$ cat config.mk
export PLATFORM = ihp-sg13g2
export DESIGN_NAME = ac_motor_multiphase_bridge_flat
export DESIGN_NICKNAME = d
export VERILOG_FILES = /design/src/rtl/ac_motor_multiphase_bridge_if.sv /design/src/rtl/ac_motor_multiphase_bridge.sv /design/src/flat_wrapper.sv
export SDC_FILE = /design/constraint.sdc
export NUM_CORES = 1
export LEC_CHECK = 0
export ABC_AREA = 1
export BUFFER_PORTS_ARGS = -buffer_cell sg13g2_buf_2
export CAP_MARGIN = 20
export CORE_ASPECT_RATIO = 0.75
export CORE_MARGIN = 25
export CORE_UTILIZATION = 35
export DETAILED_ROUTE_END_ITERATION = 8
export PLACE_DENSITY = 0.61
export SETUP_SLACK_MARGIN = 0.02
export SLEW_MARGIN = 20
export SYNTH_ARGS = -nofsm -noshare
export SYNTH_HDL_FRONTEND = slang
export SYNTH_SLANG_ARGS = --single-unit
$ cat constraint.sdc
create_clock -name CLK -period 2.65 [get_ports CLK]
set_input_delay 0.265 -clock CLK [delete_from_list [all_inputs] [get_ports CLK]]
set_output_delay 0.265 -clock CLK [all_outputs]
set_load 0.02 [all_outputs]
$ cat src/rtl/ac_motor_multiphase_bridge_if.sv
// Bridge bus: carrier/reference samples and control in, gate drives out.
interface ac_motor_multiphase_bridge_if #(
  parameter int unsigned PHASES     = 3,
  parameter int unsigned BITS       = 12,
  parameter int unsigned LEVEL_BITS = 12,
  parameter int unsigned DT_BITS    = 8
);
  localparam int unsigned W = BITS + LEVEL_BITS;

  logic                  ENABLE;
  logic                  DIR;
  logic [DT_BITS-1:0]    DEAD_TIME;
  logic [W-1:0]          TRIANGLE;
  logic [PHASES*W-1:0]   SINE;
  logic [PHASES-1:0]     OUT_HI;
  logic [PHASES-1:0]     OUT_LO;
  logic [PHASES-1:0]     EN;

  modport master (
    output ENABLE, DIR, DEAD_TIME, TRIANGLE, SINE,
    input  OUT_HI, OUT_LO, EN
  );

  modport slave (
    input  ENABLE, DIR, DEAD_TIME, TRIANGLE, SINE,
    output OUT_HI, OUT_LO, EN
  );
endinterface

$ cat src/rtl/ac_motor_multiphase_bridge.sv
// Multi-phase sine/triangle PWM comparator with per-channel half-bridge
// drive and break-before-make dead time.
module ac_motor_multiphase_bridge #(
  parameter int unsigned PHASES     = 3,
  parameter int unsigned BITS       = 12,
  parameter int unsigned LEVEL_BITS = 12,
  parameter int unsigned DT_BITS    = 8
) (
  input logic CLK,
  input logic RESET,
  ac_motor_multiphase_bridge_if.slave bridge
);
  localparam int unsigned W = BITS + LEVEL_BITS;

  typedef enum logic [1:0] {ST_OFF, ST_DEAD, ST_HIGH, ST_LOW} state_t;

  logic signed [W-1:0]  tri_r;
  logic [PHASES*W-1:0]  sine_r;
  logic                 dir_r;
  logic                 enable_r;
  logic [PHASES-1:0]    en_r;
  logic [PHASES-1:0]    dem_r;

  state_t               state_q  [PHASES];
  state_t               state_nx [PHASES];
  logic [DT_BITS-1:0]   cnt_q    [PHASES];
  logic [DT_BITS-1:0]   cnt_nx   [PHASES];
  logic [PHASES-1:0]    tgt_q, tgt_nx;
  logic [PHASES-1:0]    hi_r, lo_r, hi_nx, lo_nx;
  logic [DT_BITS-1:0]   dt_eff;

  // A programmed dead time of zero still yields one dead cycle
  assign dt_eff = (bridge.DEAD_TIME == '0) ? DT_BITS'(1) : bridge.DEAD_TIME;

  // Stage 1: register carrier, references and controls; EN follows enable_r
  always_ff @(posedge CLK) begin
    if (RESET) begin
      tri_r    <= '0;
      sine_r   <= '0;
      dir_r    <= 1'b0;
      enable_r <= 1'b0;
      en_r     <= '0;
    end else begin
      tri_r    <= bridge.TRIANGLE;
      sine_r   <= bridge.SINE;
      dir_r    <= bridge.DIR;
      enable_r <= bridge.ENABLE;
      en_r     <= {PHASES{enable_r}};
    end
  end

  // Stage 2: per-channel side demand, signed compare then direction swap
  always_ff @(posedge CLK) begin
    if (RESET) begin
      dem_r <= '0;
    end else begin
      for (int unsigned i = 0; i < PHASES; i++) begin
        dem_r[i] <= ($signed(sine_r[i*W +: W]) > tri_r) ^ dir_r;
      end
    end
  end

  // Stage 3 state register; gates are registered alongside the state
  always_ff @(posedge CLK) begin
    if (RESET) begin
      for (int unsigned i = 0; i < PHASES; i++) begin
        state_q[i] <= ST_OFF;
        cnt_q[i]   <= '0;
      end
      tgt_q <= '0;
      hi_r  <= '0;
      lo_r  <= '0;
    end else begin
      for (int unsigned i = 0; i < PHASES; i++) begin
        state_q[i] <= state_nx[i];
        cnt_q[i]   <= cnt_nx[i];
      end
      tgt_q <= tgt_nx;
      hi_r  <= hi_nx;
      lo_r  <= lo_nx;
    end
  end

  // Stage 3 next-state: disable wins, every side change goes through DEAD
  always_comb begin
    tgt_nx = tgt_q;
    for (int unsigned i = 0; i < PHASES; i++) begin
      state_nx[i] = state_q[i];
      cnt_nx[i]   = cnt_q[i];
      if (!enable_r) begin
        state_nx[i] = ST_OFF;
      end else begin
        case (state_q[i])
          ST_OFF: begin
            state_nx[i] = ST_DEAD;
            tgt_nx[i]   = dem_r[i];
            cnt_nx[i]   = dt_eff;
          end
          ST_DEAD: begin
            if (dem_r[i] != tgt_q[i]) begin
              tgt_nx[i] = dem_r[i];
              cnt_nx[i] = dt_eff;
            end else if (cnt_q[i] == DT_BITS'(1)) begin
              state_nx[i] = tgt_q[i] ? ST_HIGH : ST_LOW;
            end else begin
              cnt_nx[i] = cnt_q[i] - DT_BITS'(1);
            end
          end
          ST_HIGH: begin
            if (!dem_r[i]) begin
              state_nx[i] = ST_DEAD;
              tgt_nx[i]   = 1'b0;
              cnt_nx[i]   = dt_eff;
            end
          end
          ST_LOW: begin
            if (dem_r[i]) begin
              state_nx[i] = ST_DEAD;
              tgt_nx[i]   = 1'b1;
              cnt_nx[i]   = dt_eff;
            end
          end
          default: state_nx[i] = ST_OFF;
        endcase
      end
    end
  end

  // Stage 3 outputs: decode the next state so gates register with it
  always_comb begin
    hi_nx = '0;
    lo_nx = '0;
    for (int unsigned i = 0; i < PHASES; i++) begin
      hi_nx[i] = (state_nx[i] == ST_HIGH);
      lo_nx[i] = (state_nx[i] == ST_LOW);
    end
  end

  assign bridge.OUT_HI = hi_r;
  assign bridge.OUT_LO = lo_r;
  assign bridge.EN     = en_r;
endmodule
$ cat src/flat_wrapper.sv
// flat-port wrapper written by rule: the top's interface ports become plain ports
module ac_motor_multiphase_bridge_flat 
#(
  parameter int unsigned PHASES     = 3,
  parameter int unsigned BITS       = 12,
  parameter int unsigned LEVEL_BITS = 12,
  parameter int unsigned DT_BITS    = 8
)
  (CLK, RESET, bridge_ENABLE, bridge_DIR, bridge_DEAD_TIME, bridge_TRIANGLE, bridge_SINE, bridge_OUT_HI, bridge_OUT_LO, bridge_EN);
  ac_motor_multiphase_bridge_if #(.PHASES(PHASES), .BITS(BITS), .LEVEL_BITS(LEVEL_BITS), .DT_BITS(DT_BITS)) bridge_i ();
  input logic CLK;
  input logic RESET;
  input wire logic [$bits(bridge_i.ENABLE)-1:0] bridge_ENABLE;
  input wire logic [$bits(bridge_i.DIR)-1:0] bridge_DIR;
  input wire logic [$bits(bridge_i.DEAD_TIME)-1:0] bridge_DEAD_TIME;
  input wire logic [$bits(bridge_i.TRIANGLE)-1:0] bridge_TRIANGLE;
  input wire logic [$bits(bridge_i.SINE)-1:0] bridge_SINE;
  output wire logic [$bits(bridge_i.OUT_HI)-1:0] bridge_OUT_HI;
  output wire logic [$bits(bridge_i.OUT_LO)-1:0] bridge_OUT_LO;
  output wire logic [$bits(bridge_i.EN)-1:0] bridge_EN;
  assign bridge_i.ENABLE = bridge_ENABLE;
  assign bridge_i.DIR = bridge_DIR;
  assign bridge_i.DEAD_TIME = bridge_DEAD_TIME;
  assign bridge_i.TRIANGLE = bridge_TRIANGLE;
  assign bridge_i.SINE = bridge_SINE;
  assign bridge_OUT_HI = bridge_i.OUT_HI;
  assign bridge_OUT_LO = bridge_i.OUT_LO;
  assign bridge_EN = bridge_i.EN;
  ac_motor_multiphase_bridge #(.PHASES(PHASES), .BITS(BITS), .LEVEL_BITS(LEVEL_BITS), .DT_BITS(DT_BITS)) u_core (.CLK(CLK), .RESET(RESET), .bridge(bridge_i));
endmodule
==> impl_metrics.ini, run 1 <==
[sta]
finalCritPeriodShare_pct = 51.9
tightestPinTransition_ns = 0.288
rsz0062_at_grt = no
period_minus_slack_ns = 1.38
skew_ns = 0.0100
timing.hold.ws_ns = 0.0468
setup_violations = 0
finalHoldViolCount = 0
max_freq_ghz = 0.727
finalSetupTns_ns = 0
report.final.slew_viol_count = 0
drv_fanout = 1
setup_slack_ns = 1.27
relSlewSlack_pct = 88.5

[cts]
htree_levels = 5
cts.sinks = 141
insertion_delay_ns = 0.37
path_clk_slew_ns = 0.02
cts_tree = built
clock_path_buffers = 3
numCtsBuffers = 49
cts_setup_buffers = 0
clock-root-buffer = buf_8
ctsResizeCount = 0

[detailed_routing]
vias_per_cell = 5.01
drt-initial-drc-count = 206
route.detailed.drc = 0
routed_wl_mm = 26.3
avgRoutedWirePerCell_um = 22.0
dr_total_vias = 5980
dr.pass1.iters = 4
postRouteAntennaNets = 0

[synthesis]
yosysSeqAreaShare_pct = 53.2
synth.avg_cell_area_um2 = 15.3
synth_common_cells = 141 x dfrbpq_1, 126 x nor2b_1, 98 x inv_1
ys_top_cells_by_area = dfrbpq_1 53%, nor2b_1 8.8%, nand2_1 5.4%
syn_inst = 847
yosysMostFrequentCell = dfrbpq_1
ys_types = 34
ys_seq_elements = 141
syn_area_um2 = 13000
yosysWarnings = 3
synth.top_cell.area_share_pct = 53.2
synth_area_leader_cell = dfrbpq_1
synth_flop_cell = dfrbpq_1

[floorplan]
die_area_um2 = 59100
rows = 43
taps = 0
core_um2 = 36000
die_h_um = 217
initial_core_util_pct = 36.1
pin_count = 117
dieWidth_um = 272

[placed_design]
pre_cts_ws_ns = 1.12
gp_congestion = 0.527
io_buffers = 116
hpwl_mm = 21.1

[layout]
fin_nets = 1290
diodes = 0
final_core_util_pct = 47.2
areaGrowthSynthToFinish_pct = 31.0
layout-drive-gt1-share_pct = 17.3

[hold_path]
hp-class = in -> reg

[grt]
grt-ovfl-total = 0
grt_pass1_wl_mm = 40.6
antenna_found_initial = 0
grt_pass1_vias = 6320
grt.total_usage_pct = 5.97
grt_start_max_net_pins = 17

[critical_path]
crit_path_end_kind = flip-flop
start_kind = flip-flop
required_ns = 2.87
cpMostUsedCell = nand2_1
crit_chain = xor2_1 > nor2_2 > nand2b_1 > nor4_2 > nand2_1 > nand2_1 > nand2_1 > nand2_1 > nand2_1 > nand2_1 > nand2_1 > nand2b_1 > nor2b_1
critPathKind = reg -> reg
crit_slowest_cell = dfrbpq_1
critPathMaxFanout = 4
max_stage_delay_ns = 0.21
worst_ep_arrival_time_ns = 1.60

[pwr]
leakage_uw = 1.29
total_power_uw = 6060
peakVddDrop_mv = 7.67
cellPowerDensity_nw_per_um2 = 356

[outcome]
violations = max-fanout violations
status = finished with violations

[run]
drv_cap = 0
[worst paths after layout]
check	from	endpoint	slack (ns)	cells past startpoint
setup reg to reg	u_core.tri_r[9]$_SDFF_PP0_	u_core.dem_r[1]$_SDFF_PP0_	1.27	13
setup / recovery	u_core.tri_r[9]$_SDFF_PP0_	u_core.dem_r[1]$_SDFF_PP0_	1.27	13
hold reg to reg	u_core.cnt_q[0][21]$_SDFFE_PP0P_	u_core.cnt_q[0][21]$_SDFFE_PP0P_	0.29	2
hold / removal	bridge_SINE[67]	u_core.sine_r[67]$_SDFF_PP0_	0.05	2
[cell type report]
type | instances | area, um2
clock inverter | 13 | 70.8
timing repair buffer | 168 | 1650
fill | 2151 | 19000
clock buffer | 49 | 1500
inverter | 116 | 671
tie | 141 | 1020
sequential | 141 | 6910
multi-input combinational | 565 | 5190
[what timing repair did]
action	in CTS	in global routing
hold buffers	12	12
endpoints found under the setup margin	0	0
hold endpoints to repair	12	12
[critical path, delay by kind of cell, from the launching register on]
kind                      cells  cell delay, ns
xor gates and xnor gates      1            0.12
DFF                           1            0.21
and+or+nand+nor              12            0.89
[per-stage QoR]
step,instance area [um2],cells
after floorplan,14000,987
after global placement,15100,1107
after detailed placement,15100,1107
after CTS,16800,1181
after global routing,17000,1193
final,17000,1193
[placed cells by master (no fill, tap or decap), types with 13 or more instances in the layout]
cell / netlist / final
dfrbpq_1: 141 / 141
tiehi: 1 / 141
nor2b_1: 126 / 126
buf_2: 2 / 116
inv_1: 98 / 111
nand2_1: 97 / 97
nor2_1: 79 / 79
a21oi_1: 52 / 52
o21ai_1: 51 / 51
buf_8: 1 / 33
buf_1: 18 / 28
a22oi_1: 26 / 26
dlygate4sd3_1: 0 / 24
nand3_1: 17 / 17
inv_2: 16 / 16
nand2b_1: 16 / 16
buf_16: 0 / 16
nand4_1: 13 / 13
nor3_1: 13 / 13
[registers in the layout, indices dropped and copies added, names as in the netlist]
register	cells
u_core.bridge.EN	1
u_core.bridge.OUT_HI	3
u_core.bridge.OUT_LO	3
u_core.cnt_q	24
u_core.dem_r	3
u_core.dir_r	1
u_core.enable_r	1
u_core.sine_r	72
u_core.state_q	6
u_core.tgt_q	3
u_core.tri_r	24
[metal layers]
metal	GRT usage, %	vias up	wire (um)
Metal3	10.5	47	12500
Metal2	13.7	2550	13500
Metal1	-	3383	-
Metal5	0	-	0
Metal4	0	0	312
[logic make-up after synthesis]
kind of cell / Yosys count / share of synthesized area, %
and+or+nand+nor: 408 / 27.5
DFF: 141 / 53.2
AOI/OAI and AO/OA: 140 / 10.5
buffers and inverters: 140 / 6.83
xor gates and xnor gates: 16 / 1.79
muxes: 1 / 0.140
other: 1 / 0.0559
[report_power, final]
group / total, uW / internal (uW) / switching [uW]
logic: 442 / 206 / 235
clock network: 2570 / 1800 / 767
registers: 3050 / 3000 / 53.9
Note: power is estimated with default switching activity, not from simulation.
==> inputs of run 2 (changes only) <==
--- a/config.mk
+++ b/config.mk
@@ -12,7 +12,7 @@
 export CORE_MARGIN = 25
 export CORE_UTILIZATION = 35
 export DETAILED_ROUTE_END_ITERATION = 8
-export PLACE_DENSITY = 0.61
+export PLACE_DENSITY = 0.63
 export SETUP_SLACK_MARGIN = 0.02
 export SLEW_MARGIN = 20
 export SYNTH_ARGS = -nofsm -noshare
==> constraint.sdc (replaced) <==
create_clock -name CLK -period 1.2 [get_ports CLK]
set_input_delay 0.12 -clock CLK [delete_from_list [all_inputs] [get_ports CLK]]
set_output_delay 0.12 -clock CLK [all_outputs]
set_load 0.02 [all_outputs]
==> run 2 against run 1 <==
Compared with the run above:
- the run ends with max-fanout violations, negative setup slack unresolved
- final area increased by 12%
- clock power is 120% higher
- utilization rose by 5.6 points
- clock-buffer cell count unchanged
- sequential share of layout area down 4.2 points
- combinational power increased to 2.9 times the previous value
- non-clock buffer count rose by 155
- first-iteration DRC count grew 50%
==> impl_metrics.ini, run 2 (synthesized netlist as in run 1, its figures left out) <==
[outcome]
status = finished with violations
violations = max-fanout violations, negative setup slack

[sta]
setup_violations = 3
max_freq_ghz = 0.800
finalHoldViolCount = 0
finalCritPeriodShare_pct = 104
rsz0062_at_grt = yes
skew_ns = 0.00665
setup_slack_ns = -0.0498
tightestPinTransition_ns = 0.226
relSlewSlack_pct = 91.0
drv_fanout = 1
report.final.slew_viol_count = 0
period_minus_slack_ns = 1.25

[pwr]
cellPowerDensity_nw_per_um2 = 718
leakage_uw = 1.20
peakVddDrop_mv = 16.0

[hold_path]
hold_end = u_core.cnt_q[0][11]$_SDFFE_PP0P_
hp-class = in -> reg
worstHoldPathCells = 3
hold_start = bridge_DEAD_TIME[3]

[critical_path]
critPathKind = reg -> reg
required_ns = 1.44
r2r_cells = 12
timing.rr.start = u_core.tri_r[22]$_SDFF_PP0_
cpMostUsedCell = nand2_2
crit_chain = inv_4 > nand2_2 > o21ai_1 > nor4_2 > nand2_1 > nor3_2 > and2_1 > nand2_2 > nand2_2 > nand2_2 > nand2b_1 > nor2b_1
rr_endpoint = u_core.dem_r[1]$_SDFF_PP0_
critPathMaxFanout = 3
ff2ff_setup_slack_ns = -0.05
worst_ep_arrival_time_ns = 1.49
start_kind = flip-flop
crit_slowest_cell = dfrbpq_2
max_stage_delay_ns = 0.19
crit_path_end_kind = flip-flop

[floorplan]
die_area_um2 = 59100
pin_count = 117
die_h_um = 217
rows = 43
initial_core_util_pct = 36.1
taps = 0
core_um2 = 36000
dieWidth_um = 272

[grt]
grt-ovfl-total = 0
grt_start_max_net_pins = 17
grt.total_usage_pct = 6.50
antenna_found_initial = 0
grt_pass1_wl_mm = 44.1
grt_pass1_vias = 6818

[layout]
diodes = 0
reg.largest.list = u_core.sine_r (72), u_core.cnt_q (24), u_core.tri_r (24)
final_core_util_pct = 52.8
areaGrowthSynthToFinish_pct = 46.5
fin_nets = 1445
layout_common_cells = 141 x tiehi, 127 x dfrbpq_1, 126 x nor2b_1
final_common_cell = tiehi
largest_register_ffs = 72
top_register = u_core.sine_r
layout-drive-gt1-share_pct = 19.1
fillers = 2008

[detailed_routing]
avgRoutedWirePerCell_um = 21.7
routed_wl_mm = 29.3
drt-initial-drc-count = 310
postRouteAntennaNets = 0
route.detailed.drc = 0
dr_total_vias = 6703
dr.pass1.iters = 4
vias_per_cell = 4.97

[run]
drv_cap = 0

[cts]
clock-root-buffer = buf_8
insertion_delay_ns = 0.37
path_clk_slew_ns = 0.03
htree_levels = 5
clock_path_buffers = 3
numCtsBuffers = 49
cts.sinks = 141
cts_tree = built

[placed_design]
pre_cts_ws_ns = -0.101
gp_congestion = 0.529
hpwl_mm = 21.5
io_buffers = 116
-- run 2: worst max-delay path, delay by kind of cell, from the launching register on --
family | cells | cell delay (ns)
flops | 1 | 0.19
simple gates | 10 | 0.84
compound gates | 1 | 0.06
buf+inv | 1 | 0.03
-- run 2: timing repair --
item	in CTS	in global routing
hold buffers	102	0
setup buffers	4	18
endpoints found under the setup margin	4	17
hold endpoints to repair	101	0
resized for setup	22	23
pin swaps	9	21
gates cloned	0	0
-- run 2: cell type report --
cell class                 count  area [um2]  area share, %
clock inverter                13        70.8          0.372
tie                          141        1020           5.38
multi-input combinational    565        5300           27.9
timing repair buffer         323        3520           18.5
clock buffer                  49        1500           7.90
inverter                     116         682           3.58
sequential                   141        6930           36.4
-- run 2: how the worst max path moves through the flow --
stage | startpoint | end | slack [ns] | depth (start not counted)
detailed placement | u_core.tri_r[21]$_SDFF_PP0_ | u_core.dem_r[1]$_SDFF_PP0_ | -0.10 | 10
global placement | u_core.tri_r[3]$_SDFF_PP0_ | u_core.dem_r[2]$_SDFF_PP0_ | -0.07 | 16
finish | u_core.tri_r[22]$_SDFF_PP0_ | u_core.dem_r[1]$_SDFF_PP0_ | -0.05 | 12
floorplan | u_core.tri_r[7]$_SDFF_PP0_ | u_core.dem_r[2]$_SDFF_PP0_ | 0.13 | 12
CTS | u_core.tri_r[21]$_SDFF_PP0_ | u_core.dem_r[1]$_SDFF_PP0_ | -0.03 | 10
global route | u_core.tri_r[22]$_SDFF_PP0_ | u_core.dem_r[1]$_SDFF_PP0_ | -0.18 | 12
-- run 2: through the flow --
stage | instance area (um2) | hold slack (ns) | cells | power (uW) | setup TNS (ns)
floorplan | 14000 | 0.196 | 987 | 7390 | 0
global placement | 15500 | 0.274 | 1162 | 7730 | -0.154
detailed placement | 15500 | 0.274 | 1162 | 7740 | -0.208
CTS | 18800 | 0.00230 | 1330 | 13700 | -0.0749
global route | 19000 | 0.00673 | 1348 | 14100 | -0.586
finish | 19000 | 0.0328 | 1348 | 13700 | -0.0995
-- run 2: where the power goes --
group	internal (uW)	total, uW	switching [uW]
sequential	6620	6740	114
combinational	654	1260	601
clock	3980	5680	1700
-- run 2: metal layers --
metal | global-route usage (%) | vias to the layer above | routed length, um
Metal1 | - | 3697 | -
Metal2 | 15.6 | 2877 | 15600
Metal4 | 0.122 | 0 | 746
Metal5 | 0 | - | 0
Metal3 | 10.7 | 129 | 12900
